Note: the PDK is modified. The flow below ran on IHP SG13G2 with a modified .lib file, in which the cells' delays, pin capacitances and power were randomly rescaled. The results are therefore not those of the original IHP SG13G2. The other PDK files (.lef, .gds, wire RC) are unchanged.

`config.mk`:
```
export PLATFORM = ihp-sg13g2
export DESIGN_NAME = cmp_pipe_unit
export DESIGN_NICKNAME = d
export VERILOG_FILES = /design/src/rtl/cmp_pipe_unit.sv
export SDC_FILE = /design/constraint.sdc
export NUM_CORES = 1
export LEC_CHECK = 0
export BUFFER_PORTS_ARGS = -buffer_cell sg13g2_buf_2
export CAP_MARGIN = 0
export CORE_ASPECT_RATIO = 1.4
export CORE_UTILIZATION = 24
export DETAILED_ROUTE_END_ITERATION = 16
export LIB_FILES = /design/modified/sg13g2_stdcell_typ_1p20V_25C.lib
export MAX_ROUTING_LAYER = Metal4
export SYNTH_ARGS = -nofsm -noshare
export SYNTH_HDL_FRONTEND = slang
export SYNTH_SLANG_ARGS = --single-unit
export TNS_END_PERCENT = 10
```
`constraint.sdc`:
```
create_clock -name CLK -period 6.1 [get_ports CLK]
set_input_delay 1.525 -clock CLK [delete_from_list [all_inputs] [get_ports CLK]]
set_output_delay 1.525 -clock CLK [all_outputs]
set_load 0.01 [all_outputs]
```
`src/rtl/cmp_pipe_unit.sv`:
```
// cmp_pipe_unit: two-stage compare/min/max/absdiff pipeline with a saturating
// match counter and a running maximum.
//   CLK         - clock, all state updates on the rising edge
//   RST         - synchronous active-high reset, highest priority
//   CMP_Enable  - issue strobe for ALU_FUN/A/B/SIGNED_MODE
//   ALU_FUN     - operation select (NOP, EQ, GT, LT, MAX, MIN, RUN_MAX, ABSDIFF)
//   SIGNED_MODE - 1: operands and running max are two's complement
//   A, B        - operands
//   CLR_STATS   - clears match counter, saturation flag and running max
//   CMP_OUT     - registered result, zero when CMP_Flag is low
//   CMP_Flag    - CMP_OUT valid, two cycles after the accepted issue
//   MATCH_CNT   - saturating count of true EQ/GT/LT results
//   CNT_SAT     - sticky: MATCH_CNT saturated
module cmp_pipe_unit #(
    parameter int unsigned WIDTH     = 8,
    parameter int unsigned CNT_WIDTH = 8
) (
    input  logic                 CLK,
    input  logic                 RST,
    input  logic                 CMP_Enable,
    input  logic [2:0]           ALU_FUN,
    input  logic                 SIGNED_MODE,
    input  logic [WIDTH-1:0]     A,
    input  logic [WIDTH-1:0]     B,
    input  logic                 CLR_STATS,
    output logic [WIDTH-1:0]     CMP_OUT,
    output logic                 CMP_Flag,
    output logic [CNT_WIDTH-1:0] MATCH_CNT,
    output logic                 CNT_SAT
);

    localparam logic [2:0] FUN_NOP     = 3'b000;
    localparam logic [2:0] FUN_EQ      = 3'b001;
    localparam logic [2:0] FUN_GT      = 3'b010;
    localparam logic [2:0] FUN_LT      = 3'b011;
    localparam logic [2:0] FUN_MAX     = 3'b100;
    localparam logic [2:0] FUN_MIN     = 3'b101;
    localparam logic [2:0] FUN_RUN_MAX = 3'b110;
    localparam logic [2:0] FUN_ABSDIFF = 3'b111;

    localparam logic [CNT_WIDTH-1:0] CNT_MAX = '1;

    // Stage-1 operation registers
    logic             s1_valid;
    logic [2:0]       s1_fun;
    logic             s1_signed;
    logic [WIDTH-1:0] s1_a;
    logic [WIDTH-1:0] s1_b;

    // Running-max state
    logic [WIDTH-1:0] run_max;
    logic             run_max_vld;

    // Stage-2 combinational results
    logic [WIDTH-1:0] a_key;
    logic [WIDTH-1:0] b_key;
    logic [WIDTH-1:0] rm_key;
    logic             a_gt_b;
    logic             a_lt_b;
    logic             rm_load;
    logic             is_match;
    logic [WIDTH-1:0] result;

    // Flipping the MSB in signed mode maps two's complement order onto unsigned order
    always_comb begin
        a_key    = {s1_a[WIDTH-1] ^ s1_signed, s1_a[WIDTH-2:0]};
        b_key    = {s1_b[WIDTH-1] ^ s1_signed, s1_b[WIDTH-2:0]};
        rm_key   = {run_max[WIDTH-1] ^ s1_signed, run_max[WIDTH-2:0]};
        a_gt_b   = a_key > b_key;
        a_lt_b   = a_key < b_key;
        rm_load  = (s1_fun == FUN_RUN_MAX) && (!run_max_vld || (a_key > rm_key));
        result   = '0;
        is_match = 1'b0;
        case (s1_fun)
            FUN_NOP: result = '0;
            FUN_EQ: begin
                is_match = (s1_a == s1_b);
                result   = is_match ? WIDTH'(1) : '0;
            end
            FUN_GT: begin
                is_match = a_gt_b;
                result   = a_gt_b ? WIDTH'(2) : '0;
            end
            FUN_LT: begin
                is_match = a_lt_b;
                result   = a_lt_b ? WIDTH'(3) : '0;
            end
            FUN_MAX:     result = a_lt_b ? s1_b : s1_a;
            FUN_MIN:     result = a_gt_b ? s1_b : s1_a;
            FUN_RUN_MAX: result = rm_load ? s1_a : run_max;
            // Modular subtraction of the larger minus smaller always fits WIDTH bits
            FUN_ABSDIFF: result = a_gt_b ? (s1_a - s1_b) : (s1_b - s1_a);
            default:     result = '0;
        endcase
    end

    // Pipeline registers, outputs and statistics
    always_ff @(posedge CLK) begin
        if (RST) begin
            s1_valid    <= 1'b0;
            s1_fun      <= FUN_NOP;
            s1_signed   <= 1'b0;
            s1_a        <= '0;
            s1_b        <= '0;
            CMP_OUT     <= '0;
            CMP_Flag    <= 1'b0;
            MATCH_CNT   <= '0;
            CNT_SAT     <= 1'b0;
            run_max     <= '0;
            run_max_vld <= 1'b0;
        end else begin
            s1_valid  <= CMP_Enable;
            s1_fun    <= ALU_FUN;
            s1_signed <= SIGNED_MODE;
            s1_a      <= A;
            s1_b      <= B;
            CMP_Flag  <= s1_valid;
            CMP_OUT   <= s1_valid ? result : '0;

            // A clear discards any same-cycle update; the result above still uses pre-clear state
            if (CLR_STATS) begin
                MATCH_CNT   <= '0;
                CNT_SAT     <= 1'b0;
                run_max     <= '0;
                run_max_vld <= 1'b0;
            end else if (s1_valid) begin
                if (rm_load) begin
                    run_max     <= s1_a;
                    run_max_vld <= 1'b1;
                end
                if (is_match) begin
                    if (MATCH_CNT == CNT_MAX) begin
                        CNT_SAT <= 1'b1;
                    end else begin
                        MATCH_CNT <= MATCH_CNT + CNT_WIDTH'(1);
                    end
                end
            end
        end
    end

endmodule

```
`ihp-sg13g2_excerpts/config.mk`:
```
# From ihp-sg13g2/config.mk (excerpt)
# A value set with ?= is a default, which the design's own settings replace.
export DONT_USE_CELLS += \
sg13g2_lgcp_1 \
sg13g2_sighold \
sg13g2_slgcp_1 \
sg13g2_dfrbp_2
export IO_PLACER_V ?= Metal2
export IO_PLACER_H ?= Metal3
export CORE_MARGIN ?= 17.5
export PLACE_DENSITY ?= 0.65
export MIN_ROUTING_LAYER    ?= Metal2
export MAX_ROUTING_LAYER    ?= Metal5
```
`ihp-sg13g2_excerpts/tech.lef`:
```
# From ihp-sg13g2/lef/sg13g2_tech.lef (excerpt)
LAYER Metal2
  TYPE ROUTING ;
  DIRECTION VERTICAL ;
  PITCH 0.48 ;
  WIDTH 0.20 ;
END Metal2
LAYER Metal3
  TYPE ROUTING ;
  DIRECTION HORIZONTAL ;
  PITCH 0.42 ;
  WIDTH 0.20 ;
END Metal3
LAYER Metal4
  TYPE ROUTING ;
  DIRECTION VERTICAL ;
  PITCH 0.48 ;
  WIDTH 0.20 ;
END Metal4
LAYER Metal5
  TYPE ROUTING ;
  DIRECTION HORIZONTAL ;
  PITCH 0.42 ;
  WIDTH 0.20 ;
END Metal5
# From ihp-sg13g2/lef/sg13g2_stdcell.lef (excerpt)
SITE CoreSite
  CLASS CORE ;
  SIZE 0.48 BY 3.78 ;
END CoreSite
```
`ihp-sg13g2_excerpts/setRC.tcl`:
```
# From ihp-sg13g2/setRC.tcl (excerpt)
# kohm/um and pF/um, for estimates until the routed wires are extracted.
set_layer_rc -layer Metal2 -resistance 2.53519E-03 -capacitance 1.69121E-04
set_layer_rc -layer Metal3 -resistance 1.54329E-03 -capacitance 1.82832E-04
set_layer_rc -layer Metal4 -resistance 6.31424E-04 -capacitance 1.66454E-04
set_layer_rc -layer Metal5 -resistance 6.84051E-04 -capacitance 8.57431E-05
set_wire_rc -signal -resistance 2.07259E-03 -capacitance 1.73072E-04
set_wire_rc -clock -resistance 2.48603E-03 -capacitance 1.44812E-04
```
`ihp-sg13g2_excerpts/modified/cells.lib`:
```
/* Modified .lib (not the original IHP SG13G2 values) */
/* An excerpt, not the whole library; the values are the modified ones that the flow read. Cells:
   for some kinds of gate, the type with the most instances after synthesis. It also covers part of
   the worst setup path after synthesis. Delay tables are given for some arcs of that path, cut to
   the rows and columns near its slews and loads. Where several tables fit an arc's edges, the
   slowest sets its delay; tables that set no delay on this path are left out. Further tables are
   examples, with their first few index points only. Other cells, attributes and tables are omitted.
   */
/* /design/modified/sg13g2_stdcell_typ_1p20V_25C.lib (modified) */
library (sg13g2_stdcell_typ_1p20V_25C) {
  delay_model : table_lookup;
  capacitive_load_unit (1,pf);
  leakage_power_unit : "1pW";
  time_unit : "1ns";
  voltage_unit : "1V";
  nom_voltage : 1.2;
  power_lut_template (POWER_7x7ds1) {
    variable_1 : input_transition_time;
    variable_2 : total_output_net_capacitance;
  }
  lu_table_template (TIMING_DELAY_7x7ds1) {
    variable_1 : input_net_transition;
    variable_2 : total_output_net_capacitance;
  }
  power_lut_template (passive_POWER_7x1ds1) {
    variable_1 : input_transition_time;
  }
  cell (sg13g2_a21oi_1) {
    area : 9.072;
    cell_leakage_power : 162.557;
    pin (Y) {
      direction : "output";
      function : "!((A1*A2)+B1)";
      timing () {
        related_pin : "A1";
        timing_sense : negative_unate;
        timing_type : combinational;
        cell_rise (TIMING_DELAY_7x7ds1) {
          index_1 ("0.0186, 0.0966, 0.174");
          index_2 ("0.001, 0.0234, 0.039");
          values ( \
            "0.0558231, 0.212657, 0.319796", \
            "0.0864509, 0.251283, 0.358927", \
            "0.103217, 0.283758, 0.392771" \
          );
        }
      }
    }
    pin (A1) {
      direction : "input";
      capacitance : 0.00295364;
    }
    pin (A2) {
      direction : "input";
      capacitance : 0.0029885;
    }
    pin (B1) {
      direction : "input";
      capacitance : 0.00282072;
    }
  }
  cell (sg13g2_and2_1) {
    area : 9.072;
    cell_leakage_power : 198.158;
    pin (X) {
      direction : "output";
      function : "(A*B)";
      timing () {
        related_pin : "A";
        timing_sense : positive_unate;
        timing_type : combinational;
        cell_rise (TIMING_DELAY_7x7ds1) {
          index_1 ("0.0186, 0.0966, 0.174");
          index_2 ("0.001, 0.0234");
          values ( \
            "0.0722643, 0.147239", \
            "0.107351, 0.183387", \
            "0.130376, 0.207313" \
          );
        }
      }
    }
    pin (A) {
      direction : "input";
      capacitance : 0.00269511;
    }
    pin (B) {
      direction : "input";
      capacitance : 0.00268829;
    }
  }
  cell (sg13g2_buf_1) {
    area : 7.2576;
    cell_leakage_power : 152.237;
    pin (X) {
      direction : "output";
      function : "A";
    }
    pin (A) {
      direction : "input";
      capacitance : 0.00258026;
    }
  }
  cell (sg13g2_buf_4) {
    area : 14.5152;
    pin (X) {
      direction : "output";
      function : "A";
      timing () {
        related_pin : "A";
        timing_sense : positive_unate;
        timing_type : combinational;
        cell_fall (TIMING_DELAY_7x7ds1) {
          index_1 ("0.0186, 0.0966");
          index_2 ("0.001, 0.0936, 0.156");
          values ( \
            "0.0562001, 0.113981, 0.145853", \
            "0.0898606, 0.14855, 0.180563" \
          );
        }
      }
    }
    pin (A) {
      direction : "input";
      capacitance : 0.00422045;
    }
  }
  cell (sg13g2_dfrbpq_1) {
    area : 48.9888;
    cell_leakage_power : 1021.03;
    pin (Q) {
      direction : "output";
      function : "IQ";
      timing () {
        related_pin : "CLK";
        timing_sense : non_unate;
        timing_type : rising_edge;
        cell_rise (TIMING_DELAY_7x7ds1) {
          index_1 ("0.0186, 0.0966, 0.174");
          index_2 ("0.001, 0.0234");
          values ( \
            "0.19539, 0.276945", \
            "0.242354, 0.324627", \
            "0.27444, 0.356563" \
          );
        }
      }
    }
    pin (CLK) {
      direction : "input";
      capacitance : 0.00365598;
      internal_power () {
        rise_power (passive_POWER_7x1ds1) {
          index_1 ("0.0186, 0.0966, 0.174");
          values ( \
            "0.0125934, 0.012153, 0.0121831" \
          );
        }
      }
    }
    pin (D) {
      direction : "input";
      capacitance : 0.0018739;
    }
    pin (RESET_B) {
      direction : "input";
      capacitance : 0.00671439;
    }
    ff (IQ,IQN) {
      clear : "RESET_B'";
      clocked_on : "CLK";
      next_state : "D";
    }
  }
  cell (sg13g2_inv_1) {
    area : 5.4432;
    cell_leakage_power : 95.1348;
    pin (Y) {
      direction : "output";
      function : "!(A)";
      timing () {
        related_pin : "A";
        timing_sense : negative_unate;
        timing_type : combinational;
        cell_rise (TIMING_DELAY_7x7ds1) {
          index_1 ("0.0186, 0.0966");
          index_2 ("0.001, 0.0234");
          values ( \
            "0.0213873, 0.0882928", \
            "0.0414267, 0.132474" \
          );
        }
      }
    }
    pin (A) {
      direction : "input";
      capacitance : 0.00312552;
    }
  }
  cell (sg13g2_mux2_1) {
    area : 18.144;
    cell_leakage_power : 561.653;
    pin (X) {
      direction : "output";
      function : "(!S*A0)+(S*A1)";
      timing () {
        related_pin : "A0";
        timing_sense : positive_unate;
        timing_type : combinational;
        cell_rise (TIMING_DELAY_7x7ds1) {
          index_1 ("0.0186, 0.0966, 0.174");
          index_2 ("0.001, 0.0234, 0.039");
          values ( \
            "0.114311, 0.216491, 0.280719", \
            "0.165695, 0.268357, 0.332724", \
            "0.200662, 0.304616, 0.36919" \
          );
        }
      }
      internal_power () {
        related_pin : "S";
        rise_power (POWER_7x7ds1) {
          index_1 ("0.0186, 0.0966");
          index_2 ("0.001, 0.0234");
          values ( \
            "0.00726142, 0.0075659", \
            "0.00718834, 0.00747738" \
          );
        }
      }
    }
    pin (A0) {
      direction : "input";
      capacitance : 0.00397619;
    }
    pin (A1) {
      direction : "input";
      capacitance : 0.00412499;
    }
    pin (S) {
      direction : "input";
      capacitance : 0.00722194;
    }
  }
  cell (sg13g2_nand2b_1) {
    area : 9.072;
    pin (Y) {
      direction : "output";
      function : "!(!A_N*B)";
      timing () {
        related_pin : "B";
        timing_sense : negative_unate;
        timing_type : combinational;
        cell_fall (TIMING_DELAY_7x7ds1) {
          index_1 ("0.174, 0.3294, 0.6408");
          index_2 ("0.0234, 0.039, 0.0648");
          values ( \
            "0.264445, 0.355037, 0.498032", \
            "0.332194, 0.433887, 0.586897", \
            "0.437913, 0.563098, 0.739523" \
          );
        }
      }
    }
    pin (A_N) {
      direction : "input";
      capacitance : 0.00313905;
    }
    pin (B) {
      direction : "input";
      capacitance : 0.00423552;
    }
  }
  cell (sg13g2_nand3_1) {
    area : 9.072;
    cell_leakage_power : 129.034;
    pin (Y) {
      direction : "output";
      function : "!(A*B*C)";
      timing () {
        related_pin : "C";
        timing_sense : negative_unate;
        timing_type : combinational;
        cell_rise (TIMING_DELAY_7x7ds1) {
          index_1 ("0.0186, 0.0966, 0.174");
          index_2 ("0.001, 0.0234");
          values ( \
            "0.0417442, 0.127539", \
            "0.0821323, 0.185657", \
            "0.105442, 0.233013" \
          );
        }
      }
    }
    pin (A) {
      direction : "input";
      capacitance : 0.00403168;
    }
    pin (B) {
      direction : "input";
      capacitance : 0.00421329;
    }
    pin (C) {
      direction : "input";
      capacitance : 0.00417084;
    }
  }
  cell (sg13g2_nor2b_1) {
    area : 9.072;
    cell_leakage_power : 294.383;
    pin (Y) {
      direction : "output";
      function : "!(A+!B_N)";
      timing () {
        related_pin : "A";
        timing_sense : negative_unate;
        timing_type : combinational;
        cell_rise (TIMING_DELAY_7x7ds1) {
          index_1 ("0.0186, 0.0966");
          index_2 ("0.0234, 0.039, 0.0648");
          values ( \
            "0.146237, 0.224683, 0.353749", \
            "0.176923, 0.255469, 0.385025" \
          );
        }
      }
      internal_power () {
        related_pin : "B_N";
        rise_power (POWER_7x7ds1) {
          index_1 ("0.0186, 0.0966");
          index_2 ("0.001, 0.0234");
          values ( \
            "0.00309975, 0.00321857", \
            "0.00302897, 0.00318106" \
          );
        }
      }
    }
    pin (A) {
      direction : "input";
      capacitance : 0.00385899;
    }
    pin (B_N) {
      direction : "input";
      capacitance : 0.00299103;
    }
  }
  cell (sg13g2_nor4_1) {
    area : 10.8864;
    pin (Y) {
      direction : "output";
      function : "!(A+B+C+D)";
      timing () {
        related_pin : "A";
        timing_sense : negative_unate;
        timing_type : combinational;
        cell_rise (TIMING_DELAY_7x7ds1) {
          index_1 ("0.0966, 0.174, 0.3294");
          index_2 ("0.001, 0.0234, 0.039");
          values ( \
            "0.12281, 0.355546, 0.515479", \
            "0.13747, 0.372344, 0.532595", \
            "0.157487, 0.402077, 0.562839" \
          );
        }
      }
    }
    pin (A) {
      direction : "input";
      capacitance : 0.00394251;
    }
    pin (B) {
      direction : "input";
      capacitance : 0.00396396;
    }
    pin (C) {
      direction : "input";
      capacitance : 0.00392348;
    }
    pin (D) {
      direction : "input";
      capacitance : 0.00373902;
    }
  }
  cell (sg13g2_o21ai_1) {
    area : 9.072;
    cell_leakage_power : 155.767;
    pin (Y) {
      direction : "output";
      function : "!((A1+A2)*B1)";
      timing () {
        related_pin : "B1";
        timing_sense : negative_unate;
        timing_type : combinational;
        when : "(!A1 * A2)";
        cell_fall (TIMING_DELAY_7x7ds1) {
          index_1 ("0.0966, 0.174");
          index_2 ("0.001, 0.0234");
          values ( \
            "0.079544, 0.255603", \
            "0.0966526, 0.30792" \
          );
        }
      }
    }
    pin (A1) {
      direction : "input";
      capacitance : 0.00354013;
    }
    pin (A2) {
      direction : "input";
      capacitance : 0.00350763;
    }
    pin (B1) {
      direction : "input";
      capacitance : 0.00337011;
    }
  }
  cell (sg13g2_or3_1) {
    area : 12.7008;
    cell_leakage_power : 138.992;
    pin (X) {
      direction : "output";
      function : "(A+B+C)";
      timing () {
        related_pin : "A";
        timing_sense : positive_unate;
        timing_type : combinational;
        cell_rise (TIMING_DELAY_7x7ds1) {
          index_1 ("0.0186, 0.0966, 0.174");
          index_2 ("0.001, 0.0234");
          values ( \
            "0.0619741, 0.126909", \
            "0.101224, 0.166538", \
            "0.127909, 0.194271" \
          );
        }
      }
    }
    pin (A) {
      direction : "input";
      capacitance : 0.00373569;
    }
    pin (B) {
      direction : "input";
      capacitance : 0.00363979;
    }
    pin (C) {
      direction : "input";
      capacitance : 0.00346044;
    }
  }
  cell (sg13g2_tiehi) {
    area : 7.2576;
    cell_leakage_power : 76.6473;
    pin (L_HI) {
      direction : "output";
      function : "1";
    }
  }
  cell (sg13g2_xnor2_1) {
    area : 14.5152;
    cell_leakage_power : 253.197;
    pin (Y) {
      direction : "output";
      function : "!(A^B)";
      timing () {
        related_pin : "A";
        timing_sense : non_unate;
        timing_type : combinational;
        cell_rise (TIMING_DELAY_7x7ds1) {
          index_1 ("0.0186, 0.0966, 0.174");
          index_2 ("0.001, 0.0234");
          values ( \
            "0.0495005, 0.169638", \
            "0.0745634, 0.198911", \
            "0.090133, 0.224194" \
          );
        }
      }
    }
    pin (A) {
      direction : "input";
      capacitance : 0.00730833;
    }
    pin (B) {
      direction : "input";
      capacitance : 0.0066148;
    }
  }
}
```
(results with the modified .lib)
The excerpt's cells in the synthesized netlist

Cells by type:

| cell type                     | count | total area (µm²) |
|---|---|---|
| dfrbpq_1                      | 48    | 2,351.5 |
| nor2b_1                       | 40    | 362.9 |
| a21oi_1                       | 28    | 254.0 |
| nand3_1                       | 27    | 244.9 |
| inv_1                         | 24    | 130.6 |
| o21ai_1                       | 23    | 208.7 |
| mux2_1                        | 21    | 381.0 |
| and2_1                        | 17    | 154.2 |
| nand2b_1                      | 14    | 127.0 |
| buf_1                         | 14    | 101.6 |
| xnor2_1                       | 8     | 116.1 |
| buf_4                         | 7     | 101.6 |
| nor4_1                        | 3     | 32.7 |
| or3_1                         | 2     | 25.4 |
| tiehi                         | 1     | 7.3 |
| types not in the excerpt (20) | 133   | 1,440.5 |
| all cells                     | 410   | 6,040.0 |

Slew, load and delay along the worst setup path after synthesis

OpenSTA, ideal clock, no wires.

Path type: in2reg
Arrival at the input port: 1.5250 ns

Arcs:

| cell type | arc     | transitions  | input transition (ns) | fanout | output load (pF) | arc delay (ns) |
|---|---|---|---|---|---|---|
| buf_4     | A -> X  | fall -> fall | 0.0000                | 6      | 0.0202           | 0.0601 |
| nor2b_1   | A -> Y  | fall -> rise | 0.0268                | 7      | 0.0249           | 0.1570 |
| nand2b_1  | B -> Y  | rise -> fall | 0.1913                | 8      | 0.0281           | 0.2995 |
| nor4_1    | A -> Y  | fall -> rise | 0.2455                | 1      | 0.0035           | 0.1730 |
| o21ai_1   | B1 -> Y | rise -> fall | 0.1148                | 1      | 0.0040           | 0.1083 |
| nand3_1   | C -> Y  | fall -> rise | 0.0815                | 1      | 0.0019           | 0.0782 |

Arrival: 2.4011 ns
Required time: 5.9396 ns
Setup slack: 3.5386 ns

(results with the modified .lib)
==> impl_results.md <==
* Clock Latency Late Sink at approximately 0.17 ns
* Nature of the critical path endpoint: flop
* Reg2Reg Depth at 11
* Worst setup startpoint: s1_a[2]
* R2R setup slack at 2.92 ns
* Post-Place Cells at 489
* Htree depth at 3
* Layout area overhead at 11.8%
* YS warnings at 1
* Initial antenna violation count at 0
* Power Dens Cells at about 120 nW/um^2
* Slowest stage delay, CP at a little over 0.6 ns
* Routed WL at around 12 mm
* 1st-iter DRT viols at approximately 180
* Hold_sp: CNT_SAT
* TritonCTS clock tree: done
* Clock skew at about 0.007 ns
* Input/output buffers at slightly above 40
* Wirelength per Cell at 24.2 microns
* Share of cells above drive strength 1 at 0.114
* Post-Synthesis Cells at 410
* CP cell instances: buf_1 > inv_1 > a221oi_1 > nand4_1 > a21o_1 > a21oi_2 > o21ai_1 > a221oi_1 > buf_1 > nand3_1 > a21oi_1
* GRT overflow at 0
* WL Metal2 at roughly 6.3 mm
* Area occupied by multi-input gates at approximately 3200 sq um
* Placed wire-length estimate at slightly below 10 mm
* RSZ-0062 raised after global routing: false
* Max-fanout violation count at 0
* Overall power at 806 uW
* Static Leak at around 1.5 uW
* Hold depth at 2
* Worst hold path type: flop to flop
* Slew margin rel. at 0.759
* Mapped Area at between 6000 and 7000 sq um
* CTS clock-pin slew for the worst setup and hold paths at around 0.030 ns
* Status: finished, final reports clean
* Part of the power in registers at 0.621
* Most frequent cells in the layout: 48 x dfrbpq_1, 48 x tiehi, 41 x buf_2
* Clock network power share at 0.260
* Sw Ratio at 0.199
* Hold Crit Endpoint: CNT_SAT
* Syn Area/Cell at 14.7 sq um
* Vias per inst at between 5 and 6
* Net Switching at 160 uW
* Worst-margin pin slew at between 0.6 and 0.7 ns
* Total area of sequential cells at between 2000 and 2500 sq um
* Seq/Total Area, Yosys at 0.389
* PostCTS Resize Cnt at 0
* Die Y-Extent at roughly 220 microns
* Final worst-path cycle share at 0.522
* GR Util All Layers at 0.0627
* Hold Fails Final Rpt at 0
* Critical path class: flop to flop
* Time the worst path needs with I/O delays and setup at between 3 and 4 ns
* Max-slew violations at 0
* Synthesized flop and latch total at between 40 and 50
* Setup Buffers After CTS at 0
* Synth cell types at 35
* Tapcell Cnt at 0
* Reg-to-Reg Start: s1_a[2]
* Clock sinks at between 40 and 50
* Max-cap viol count at 0
* Crit Path Max Fanout at 8
* Metal3 wire len at 4.75 mm
* Global-route wire length before repair at roughly 19 mm
* Initial Util at 0.244
* Cell internal pwr at approximately 640 uW
* Nets at roughly 520
* Setup tns final at 0 ns
* Fillcell total at ~1,700
* Via count at just under 3,000
* Logic pwr share at 0.118
* DRC viols at 0
* Final cell count without fillers at 498
* VDD IR-drop max at 1.57 mV
* Startpoint types: flop
* Max frequency at about 0.31 GHz
* ANT nets after route at 0
* Core Rows at 49
* Yosys top cell by area: dfrbpq_1
* Clk buf depth at 2
* FF-to-FF End: MATCH_CNT[3]
* Routability cong. at just over 0.6
* Core area at about 25,000 sq um
* Cts hold-fix bufs at 0
* Largest net degree at the start of global routing at 9
* Final setup violation count at 0
* Ant. Diodes at 0
* Slowest-stage cell, CP: nand4_1
* Die X at 169 microns
* Ys flop type: dfrbpq_1
* Vias in the first global route at about 2,900
* Synth area leaders: dfrbpq_1 39%, mux2_1 6.3%, nor2b_1 6.0%
* Die ar. at 37,700 sq um
* Routed wl Metal4 at 1.01 mm
* Num CTS Buffers at 9
* Top-area cell type share of the netlist area at 0.389
* First-pass DRT Iterations at 4
* Worst endpoint required time at between 6 and 7 ns
* Data arrival, critical path at roughly 3.2 ns
* Clk root buf: buf_8
* I/O pins at 42
-- worst max path at each step --
stage	endpoint	slack (ns)	cells past startpoint
finish	MATCH_CNT[3]	2.92	11
global route	MATCH_CNT[4]	2.63	11
CTS	MATCH_CNT[3]	2.96	11
detailed placement	MATCH_CNT[3]	2.97	11
global placement	MATCH_CNT[1]	3.06	11
floorplan	CMP_OUT[7]	3.54	6
-- cell type report --
type                    instances  area share
multi-input cells             306       0.471
flip-flops and latches         48       0.348
repair buffers                 62      0.0776
tie cells                      48      0.0516
clock buffers                   9      0.0314
inverters                      25      0.0204
-- per-stage QoR --
stage	hold WS (ns)	utilization	setup WS [ns]	area, sq um
2_1_floorplan	0.359	-	3.54	6380
3_3_place_gp	0.364	0.265	3.06	6540
3_5_place_dp	0.366	0.265	2.97	6540
4_1_cts	0.379	0.273	2.96	6760
5_1_grt	0.403	0.273	2.63	6760
6_report	0.369	0.273	2.92	6760
-- state kept, by name, summed over array words and instances (netlist names) --
signal and flops:
s1_fun 3, run_max 8, run_max_vld 1, s1_signed 1, CMP_Flag 1, s1_valid 1
CMP_OUT 8, s1_b 8, MATCH_CNT 8, CNT_SAT 1, s1_a 8
-- logic make-up after synthesis --
group                     Yosys count  share of synthesized area
buffers and inverters              55                     0.0829
muxes                              22                     0.0664
xor gates and xnor gates           14                     0.0336
AOI/OAI and AO/OA                  87                      0.156
DFF                                48                      0.389
and+or+nand+nor                   183                      0.270
other                               1                    0.00120
-- routing by layer --
| layer | share of wire | up-vias | track usage |
|---|---|---|---|
| Metal1 | - | 1576 | - |
| Metal2 | 0.52 | 1274 | 0.125 |
| Metal3 | 0.39 | 102 | 0.0607 |
| Metal4 | 0.084 | 0 | 0.00317 |
| Metal5 | 0 | - | - |
-- worst max-delay path, delay by kind of cell (launching register included) --
family | cells | cell delay, ns
and+or+nand+nor | 2 | 0.77
DFF | 1 | 0.32
buffers and inverters | 3 | 0.53
AOI/OAI and AO/OA | 6 | 1.41
-- synth_stat cells (4+ instances only) --
cell	number
dfrbpq_1	48
nor2b_1	40
a21oi_1	28
nand3_1	27
nand2_1	26
inv_1	24
nor2_1	24
o21ai_1	23
mux2_1	21
and2_1	17
a221oi_1	15
a21o_1	14
buf_1	14
nand2b_1	14
nor3_1	13
nand4_1	8
xnor2_1	8
buf_4	7
xor2_1	6
buf_8	5
a22oi_1	4
-- power by group through the flow --
stage	logic (uW)	registers, uW	clock network [uW]
finish	95.3	501	210
global route	106	502	224
CTS	94.5	501	215
detailed placement	94.2	506	0
global placement	94.0	505	0
floorplan	81.7	502	0
Note: power is estimated with default switching activity, not from simulation.
